--- src/rtl/tri_setup_pkg.sv ---
// Shared widths, vertex field layout, FSM encodings and small helpers for the
// triangle setup stage.
package tri_setup_pkg;

    localparam int COORD_W = 16;
    localparam int VTX_W   = 3 * COORD_W;
    localparam int TRI_W   = 9 * COORD_W;
    localparam int X_OFF   = 0;
    localparam int Y_OFF   = COORD_W;
    localparam int Z_OFF   = 2 * COORD_W;

    localparam int AB_W    = COORD_W + 1;
    localparam int PROD_W  = 2 * COORD_W;
    localparam int C_W     = 2 * COORD_W + 1;
    localparam int AREA_W  = 2 * COORD_W + 3;

    typedef logic signed [COORD_W-1:0] coord_t;
    typedef logic signed [AB_W-1:0]    ab_t;
    typedef logic signed [PROD_W-1:0]  prod_t;
    typedef logic signed [C_W-1:0]     c_t;
    typedef logic signed [AREA_W-1:0]  area_t;

    localparam logic [2:0] ST_IDLE  = 3'd0;
    localparam logic [2:0] ST_SETUP = 3'd1;
    localparam logic [2:0] ST_MUL   = 3'd2;
    localparam logic [2:0] ST_SUM   = 3'd3;
    localparam logic [2:0] ST_OUT   = 3'd4;
    localparam logic [2:0] ST_REARM = 3'd5;

    localparam logic [2:0] STEP_LAST = 3'd5;

    function automatic coord_t field(input logic [TRI_W-1:0] w, input int vtx, input int off);
        return w[vtx*VTX_W + off +: COORD_W];
    endfunction

    function automatic coord_t min3(input coord_t a, input coord_t b, input coord_t c);
        coord_t m;
        m = (a < b) ? a : b;
        return (c < m) ? c : m;
    endfunction

    function automatic coord_t max3(input coord_t a, input coord_t b, input coord_t c);
        coord_t m;
        m = (a > b) ? a : b;
        return (c > m) ? c : m;
    endfunction

    function automatic ab_t sx_ab(input coord_t v);
        return {v[COORD_W-1], v};
    endfunction

    function automatic c_t sx_c(input prod_t v);
        return {v[PROD_W-1], v};
    endfunction

    function automatic area_t sx_area(input c_t v);
        return {{2{v[C_W-1]}}, v};
    endfunction

endpackage

--- src/rtl/tri_setup_if.sv ---
// Deserializer/rasterizer-facing bundle of the triangle setup stage.
interface tri_setup_if;
    import tri_setup_pkg::*;

    logic               sipo_done;
    logic [TRI_W-1:0]   tri_in;
    logic               valid_data;
    logic               out_valid;
    logic               out_ready;
    coord_t             xmin, xmax, ymin, ymax;
    ab_t                a0, a1, a2, b0, b1, b2;
    c_t                 c0, c1, c2;
    area_t              area2;
    coord_t             z0, z1, z2;
    logic [7:0]         drop_cnt;

    modport master (
        output sipo_done, tri_in, out_ready,
        input  valid_data, out_valid, xmin, xmax, ymin, ymax,
               a0, a1, a2, b0, b1, b2, c0, c1, c2, area2, z0, z1, z2, drop_cnt
    );

    modport slave (
        input  sipo_done, tri_in, out_ready,
        output valid_data, out_valid, xmin, xmax, ymin, ymax,
               a0, a1, a2, b0, b1, b2, c0, c1, c2, area2, z0, z1, z2, drop_cnt
    );

endinterface

--- src/rtl/tri_setup_bbox.sv ---
// Combinational signed three-way min/max of the vertex x and y coordinates.
module tri_bbox
    import tri_setup_pkg::*;
(
    input  coord_t x0_i,
    input  coord_t x1_i,
    input  coord_t x2_i,
    input  coord_t y0_i,
    input  coord_t y1_i,
    input  coord_t y2_i,
    output coord_t xmin_o,
    output coord_t xmax_o,
    output coord_t ymin_o,
    output coord_t ymax_o
);

    assign xmin_o = min3(x0_i, x1_i, x2_i);
    assign xmax_o = max3(x0_i, x1_i, x2_i);
    assign ymin_o = min3(y0_i, y1_i, y2_i);
    assign ymax_o = max3(y0_i, y1_i, y2_i);

endmodule

--- src/rtl/tri_setup.sv ---
// Triangle setup: bounding box, edge coefficients and doubled signed area from
// one captured triangle, using a single multiplier time-shared over six cycles.
module tri_setup
    import tri_setup_pkg::*;
(
    input  logic        clk,
    input  logic        rst,
    tri_setup_if.slave  bus
);

    logic [2:0] state_q, state_d;
    logic [2:0] step_q;

    coord_t fx[3], fy[3], fz[3];
    coord_t x_q[3], y_q[3], z_q[3];
    ab_t    a_w[3], b_w[3], a_q[3], b_q[3];
    coord_t bb_w[4], bb_q[4];
    c_t     c_q[3];
    coord_t mul_a, mul_b;
    prod_t  prod_w, prod_q;
    c_t     diff_w;
    area_t  area_w;

    coord_t     bb_out_q[4];
    ab_t        a_out_q[3], b_out_q[3];
    c_t         c_out_q[3];
    coord_t     z_out_q[3];
    area_t      area_out_q;
    logic [7:0] drop_q;

    generate
        for (genvar gi = 0; gi < 3; gi++) begin : g_vtx
            assign fx[gi]  = field(bus.tri_in, gi, X_OFF);
            assign fy[gi]  = field(bus.tri_in, gi, Y_OFF);
            assign fz[gi]  = field(bus.tri_in, gi, Z_OFF);
            // Edge gi runs from vertex gi to vertex (gi+1)%3.
            assign a_w[gi] = sx_ab(y_q[gi]) - sx_ab(y_q[(gi+1)%3]);
            assign b_w[gi] = sx_ab(x_q[(gi+1)%3]) - sx_ab(x_q[gi]);
        end
    endgenerate

    tri_bbox u_bbox (
        .x0_i   (x_q[0]),
        .x1_i   (x_q[1]),
        .x2_i   (x_q[2]),
        .y0_i   (y_q[0]),
        .y1_i   (y_q[1]),
        .y2_i   (y_q[2]),
        .xmin_o (bb_w[0]),
        .xmax_o (bb_w[1]),
        .ymin_o (bb_w[2]),
        .ymax_o (bb_w[3])
    );

    // Even steps produce xa*yb, odd steps xb*ya; the pair difference is Ck.
    always_comb begin
        mul_a = x_q[0];
        mul_b = y_q[1];
        case (step_q)
            3'd1:    begin mul_a = x_q[1]; mul_b = y_q[0]; end
            3'd2:    begin mul_a = x_q[1]; mul_b = y_q[2]; end
            3'd3:    begin mul_a = x_q[2]; mul_b = y_q[1]; end
            3'd4:    begin mul_a = x_q[2]; mul_b = y_q[0]; end
            3'd5:    begin mul_a = x_q[0]; mul_b = y_q[2]; end
            default: ;
        endcase
    end

    assign prod_w = mul_a * mul_b;
    assign diff_w = sx_c(prod_q) - sx_c(prod_w);
    assign area_w = sx_area(c_q[0]) + sx_area(c_q[1]) + sx_area(c_q[2]);

    always_comb begin
        state_d = state_q;
        case (state_q)
            ST_IDLE:  if (bus.sipo_done) state_d = ST_SETUP;
            ST_SETUP: state_d = ST_MUL;
            ST_MUL:   if (step_q == STEP_LAST) state_d = ST_SUM;
            ST_SUM:   state_d = (area_w == '0) ? ST_REARM : ST_OUT;
            ST_OUT:   if (bus.out_ready) state_d = ST_REARM;
            ST_REARM: state_d = ST_IDLE;
            default:  state_d = ST_IDLE;
        endcase
    end

    always_ff @(posedge clk or posedge rst) begin
        if (rst) begin
            state_q    <= ST_IDLE;
            step_q     <= '0;
            prod_q     <= '0;
            area_out_q <= '0;
            drop_q     <= '0;
            for (int i = 0; i < 3; i++) begin
                x_q[i]     <= '0;
                y_q[i]     <= '0;
                z_q[i]     <= '0;
                a_q[i]     <= '0;
                b_q[i]     <= '0;
                c_q[i]     <= '0;
                a_out_q[i] <= '0;
                b_out_q[i] <= '0;
                c_out_q[i] <= '0;
                z_out_q[i] <= '0;
            end
            for (int i = 0; i < 4; i++) begin
                bb_q[i]     <= '0;
                bb_out_q[i] <= '0;
            end
        end else begin
            state_q <= state_d;
            if (state_q == ST_IDLE && bus.sipo_done) begin
                x_q <= fx;
                y_q <= fy;
                z_q <= fz;
            end
            if (state_q == ST_SETUP) begin
                a_q    <= a_w;
                b_q    <= b_w;
                bb_q   <= bb_w;
                step_q <= '0;
            end
            if (state_q == ST_MUL) begin
                step_q <= step_q + 3'd1;
                if (!step_q[0]) begin
                    prod_q <= prod_w;
                end else begin
                    case (step_q[2:1])
                        2'd0:    c_q[0] <= diff_w;
                        2'd1:    c_q[1] <= diff_w;
                        default: c_q[2] <= diff_w;
                    endcase
                end
            end
            // Results only reach the outputs for non-degenerate triangles.
            if (state_q == ST_SUM) begin
                if (area_w == '0) begin
                    if (drop_q != 8'hFF) drop_q <= drop_q + 8'd1;
                end else begin
                    bb_out_q   <= bb_q;
                    a_out_q    <= a_q;
                    b_out_q    <= b_q;
                    c_out_q    <= c_q;
                    z_out_q    <= z_q;
                    area_out_q <= area_w;
                end
            end
        end
    end

    assign bus.out_valid  = (state_q == ST_OUT);
    assign bus.valid_data = (state_q == ST_REARM);
    assign bus.xmin       = bb_out_q[0];
    assign bus.xmax       = bb_out_q[1];
    assign bus.ymin       = bb_out_q[2];
    assign bus.ymax       = bb_out_q[3];
    assign bus.a0         = a_out_q[0];
    assign bus.a1         = a_out_q[1];
    assign bus.a2         = a_out_q[2];
    assign bus.b0         = b_out_q[0];
    assign bus.b1         = b_out_q[1];
    assign bus.b2         = b_out_q[2];
    assign bus.c0         = c_out_q[0];
    assign bus.c1         = c_out_q[1];
    assign bus.c2         = c_out_q[2];
    assign bus.area2      = area_out_q;
    assign bus.z0         = z_out_q[0];
    assign bus.z1         = z_out_q[1];
    assign bus.z2         = z_out_q[2];
    assign bus.drop_cnt   = drop_q;

endmodule

--- src/flat_wrapper.sv ---
// flat-port wrapper written by rule: the top's interface ports become plain ports
module tri_setup_flat import tri_setup_pkg::*;
  (clk, rst, bus_sipo_done, bus_tri_in, bus_out_ready, bus_valid_data, bus_out_valid, bus_xmin, bus_xmax, bus_ymin, bus_ymax, bus_a0, bus_a1, bus_a2, bus_b0, bus_b1, bus_b2, bus_c0, bus_c1, bus_c2, bus_area2, bus_z0, bus_z1, bus_z2, bus_drop_cnt);
  tri_setup_if bus_i ();
  input  logic clk;
  input  logic rst;
  input wire logic [$bits(bus_i.sipo_done)-1:0] bus_sipo_done;
  input wire logic [$bits(bus_i.tri_in)-1:0] bus_tri_in;
  input wire logic [$bits(bus_i.out_ready)-1:0] bus_out_ready;
  output wire logic [$bits(bus_i.valid_data)-1:0] bus_valid_data;
  output wire logic [$bits(bus_i.out_valid)-1:0] bus_out_valid;
  output wire logic [$bits(bus_i.xmin)-1:0] bus_xmin;
  output wire logic [$bits(bus_i.xmax)-1:0] bus_xmax;
  output wire logic [$bits(bus_i.ymin)-1:0] bus_ymin;
  output wire logic [$bits(bus_i.ymax)-1:0] bus_ymax;
  output wire logic [$bits(bus_i.a0)-1:0] bus_a0;
  output wire logic [$bits(bus_i.a1)-1:0] bus_a1;
  output wire logic [$bits(bus_i.a2)-1:0] bus_a2;
  output wire logic [$bits(bus_i.b0)-1:0] bus_b0;
  output wire logic [$bits(bus_i.b1)-1:0] bus_b1;
  output wire logic [$bits(bus_i.b2)-1:0] bus_b2;
  output wire logic [$bits(bus_i.c0)-1:0] bus_c0;
  output wire logic [$bits(bus_i.c1)-1:0] bus_c1;
  output wire logic [$bits(bus_i.c2)-1:0] bus_c2;
  output wire logic [$bits(bus_i.area2)-1:0] bus_area2;
  output wire logic [$bits(bus_i.z0)-1:0] bus_z0;
  output wire logic [$bits(bus_i.z1)-1:0] bus_z1;
  output wire logic [$bits(bus_i.z2)-1:0] bus_z2;
  output wire logic [$bits(bus_i.drop_cnt)-1:0] bus_drop_cnt;
  assign bus_i.sipo_done = bus_sipo_done;
  assign bus_i.tri_in = bus_tri_in;
  assign bus_i.out_ready = bus_out_ready;
  assign bus_valid_data = bus_i.valid_data;
  assign bus_out_valid = bus_i.out_valid;
  assign bus_xmin = bus_i.xmin;
  assign bus_xmax = bus_i.xmax;
  assign bus_ymin = bus_i.ymin;
  assign bus_ymax = bus_i.ymax;
  assign bus_a0 = bus_i.a0;
  assign bus_a1 = bus_i.a1;
  assign bus_a2 = bus_i.a2;
  assign bus_b0 = bus_i.b0;
  assign bus_b1 = bus_i.b1;
  assign bus_b2 = bus_i.b2;
  assign bus_c0 = bus_i.c0;
  assign bus_c1 = bus_i.c1;
  assign bus_c2 = bus_i.c2;
  assign bus_area2 = bus_i.area2;
  assign bus_z0 = bus_i.z0;
  assign bus_z1 = bus_i.z1;
  assign bus_z2 = bus_i.z2;
  assign bus_drop_cnt = bus_i.drop_cnt;
  tri_setup u_core (.clk(clk), .rst(rst), .bus(bus_i));
endmodule
--- config.mk ---
export PLATFORM = asap7
export DESIGN_NAME = tri_setup_flat
export DESIGN_NICKNAME = d
export VERILOG_FILES = /design/src/rtl/tri_setup_pkg.sv /design/src/rtl/tri_setup_if.sv /design/src/rtl/tri_setup_bbox.sv /design/src/rtl/tri_setup.sv /design/src/flat_wrapper.sv
export SDC_FILE = /design/constraint.sdc
export NUM_CORES = 2
export LEC_CHECK = 0
export BUFFER_PORTS_ARGS = -buffer_cell BUFx2_ASAP7_75t_R
export CAP_MARGIN = 10
export CELL_PAD_IN_SITES_DETAIL_PLACEMENT = 1
export CELL_PAD_IN_SITES_GLOBAL_PLACEMENT = 2
export CORE_UTILIZATION = 38
export CORNER = TC
export DETAILED_ROUTE_END_ITERATION = 16
export GPL_ROUTABILITY_DRIVEN = 0
export GPL_TIMING_DRIVEN = 0
export PLACE_DENSITY = 0.88
export REMOVE_ABC_BUFFERS = 1
export SETUP_SLACK_MARGIN = 5.0
export SKIP_LAST_GASP = 1
export SLEW_MARGIN = 15
export SYNTH_ARGS = -nofsm -noshare
export SYNTH_HDL_FRONTEND = slang
export SYNTH_SLANG_ARGS = --single-unit
export TNS_END_PERCENT = 30
--- constraint.sdc ---
# times in ps, capacitances in fF
create_clock -name clk -period 2800 [get_ports clk]
set_input_delay 280 -clock clk [delete_from_list [all_inputs] [get_ports clk]]
set_output_delay 280 -clock clk [all_outputs]
set_load 0.5 [all_outputs]
==> impl_metrics.tcl <==
set metrics [dict create \
    cts_setup_buffers 0 \
    clk_latency_ps 102 \
    place_area_um2 913.0 \
    yosys.area_share.simple_pct 17.33 \
    slowest_delay_ps 102 \
    status "completed" \
    nets 7636 \
    cts_tree "done" \
    utilization_pct 43.55 \
    drt-m2-wl_um 7880 \
    synth_warnings 1 \
    regArea_um2 304.4 \
    drc_errors 0 \
    timing.final.hold_violations 0 \
    synthFlopType "DFFASRHQNx1" \
    row_count 172 \
    ant_nets 0 \
    setup_viol_count_final 0 \
    synth_seq_area_share_pct 36.85 \
    synth_fa_ha_area_share_pct 11.02 \
    crit_fanout 19 \
    grt_overflow_total 0 \
    layout-drive-gt1-share_pct 38.12 \
    first_pass_iters 4 \
    wl_per_cell_um 2.613 \
    fin_skew_ps 14.72 \
    relSlewSlack_pct 23.82 \
    antennaDiodeCount 0 \
    fin_crit_ps 1590 \
    endpoint_kind "register" \
    dp_hpwl_um 15810 \
    fp.dieW_um 48.63 \
    max_freq_ghz 0.6290 \
    finalCritPeriodShare_pct 56.78 \
    worst_pin_slew_ps 243.8 \
    num_vias 56300 \
    vias_per_cell 7.341 \
    postLayoutCellArea_um2 941.4 \
    cts_made_buffers 49 \
    io_pins 506 \
    fillers 13310 \
    wl_m4_um 1638 \
    synth_comb_area_leader "compound AO/OA/AOI/OAI gates" \
    cts-root-buf "BUFx16f" \
    fin_ws_ps 1210 \
    cts_sinks 803 \
    grt_use_total_pct 9.990 \
    grt_pass1_vias 52810 \
    dp_slack_ps 1221 \
    start_util_pct 38.22 \
    dieArea_um2 2364 \
    rsz0062_at_grt "no" \
    synth_xor_area_share_pct 8.277 \
    cts_hold_buf 0 \
    area_growth_pct 13.96 \
    multi_input_area_um2 448.7 \
    cap_violations 0 \
    syn_avg_cell_area_um2 0.1361 \
    worstPathArrival_ps 1659 \
    wl_m3_um 10120 \
    ys_async_sr_fraction_pct 100.0 \
    synth_compound_area_share_pct 17.68 \
    wl_um 20040 \
    crit_path_top_delay_cell "FAx1" \
    core_um2 2162 \
    ys_ff_latch 803 \
    ys_types 51 \
    die_h_um 48.63 \
    cp-start-kind "register" \
    maxSlewViolCount 0 \
    htree_levels 2 \
    grt_pass1_wl_um 30480 \
    crit_required_ps 2869 \
    grt_max_degree 53 \
    clock_path_buffers 3 \
    syn_inst 6069 \
    path_class "reg2reg" \
    drt_iter0_markers 1209 \
    syn_area_um2 826.1 \
    cts_resized 0 \
    port_buffers 505 \
    post-place-cells 7577 \
    hp-class "reg2reg" \
    ff2ff_setup_slack_ps 1210 \
    clkTransAtPathRegs_ps 16 \
    stdcell_count 7669 \
]
-- routing by layer --
metal  track usage, %  vias to the layer above  part of all wire (%)
M6                  0                        0                 0.020
M2              24.43                    33220                    39
M3              21.02                     2710                    51
M1                  -                    20010                     -
M5              1.339                        4                   2.0
M4              1.869                      360                   8.2
M7                  0                        -                     0
-- through the flow --
stage | TNS (ps) | hold slack (ps)
after global routing | 0 | 60.67
final | 0 | 59.20
after CTS | 0 | 48.93
after global placement | -835529 | 58.33
after floorplan | -191602 | 55.59
after detailed placement | 0 | 59.01
-- critical path: cells and delay by family (launching register included) --
kind                       cells  cell delay (ps)
xor gates and xnor gates       3              110
adders and majority gates      7              361
DFF                            1               95
buffers and inverters          6              162
and+or+nand+nor                8              254
AOI/OAI and AO/OA             14              535
-- cell usage after synthesis (21+ instances only) --
library cell / count / area [um2]
INVx1: 987 / 43.17
DFFASRHQNx1: 803 / 304.4
NAND2x1: 693 / 60.62
OA21x2: 692 / 70.63
AND2x2: 378 / 33.07
BUFx2: 362 / 26.39
FAx1: 291 / 59.40
XNOR2x2: 256 / 41.06
MAJx2: 241 / 31.62
AO21x1: 229 / 20.03
XOR2x2: 166 / 26.62
OR3x1: 153 / 13.38
NOR2x1: 132 / 11.55
AOI21x1: 103 / 12.01
OA211x2: 100 / 11.66
AND3x1: 92 / 8.048
OR2x2: 87 / 7.611
OAI21x1: 33 / 3.849
AO221x1: 32 / 4.666
OR4x1: 22 / 2.245
AO211x2: 21 / 4.899
-- cells in the final DEF, fill, tap and decap left out, types with 153 or more instances in the layout --
cell type	n
FAx1	291
XNOR2x2	256
TIEHIx1	803
DFFASRHQNx1	803
XOR2x2	166
AND2x2	378
OA21x2	692
AO21x1	229
NAND2x1	693
BUFx2	509
INVx1	986
OR3x1	153
MAJx2	241
-- registers in the layout, indices dropped and copies added, names as in the netlist, 17 cells and up --
register	flops
u_core.z_q	48
u_core.bus.c2	33
u_core.x_q	48
u_core.b_q	51
u_core.bus.area2	35
u_core.bus.a0	17
u_core.a_q	51
u_core.bus.b2	17
u_core.bb_q	64
u_core.bus.b0	17
u_core.bus.c0	33
u_core.prod_q	32
u_core.y_q	48
u_core.c_q	99
u_core.bus.c1	33
u_core.bus.a2	17
u_core.bus.b1	17
u_core.bus.a1	17
-- logic make-up (layout without fill, tap and decap cells) --
logic type,Yosys count,in the layout
AO/OA/AOI/OAI,1318,1318
adder cells (fa/ha/maj),532,532
flip-flops,803,803
buffers and inverters,1379,1746
AND/OR/NAND/NOR,1610,1610
other,1,803
XOR/XNOR,426,426
-- area by class of cell --
cell class / count / area share, %
Sequential cell: 803 / 32.33
Clock buffer: 65 / 2.490
Timing Repair Buffer: 663 / 7.308
Inverter: 991 / 4.615
Tie cell: 803 / 3.731
Tap cell: 431 / 1.335
Multi-Input combinational cell: 3886 / 47.66
Clock inverter: 27 / 0.5312
-- final timing paths --
kind | from | to | depth (start not counted)
worst max-delay path | u_core.step_q[2] | u_core.c_q[98] | 38
worst min-delay path | u_core.bb_q[47] | u_core.bb_q[47] | 1
worst max register to register | u_core.step_q[2] | u_core.c_q[98] | 38
worst min register to register | u_core.bb_q[47] | u_core.bb_q[47] | 1
max in group asynchronous | rst | u_core.y_q[13] | 8
min in group asynchronous | rst | u_core.bus.z0[11] | 2
Power is left out: the tool's default activity adds up to more than one toggle a clock period on the data nets, which glitch-free logic cannot reach.
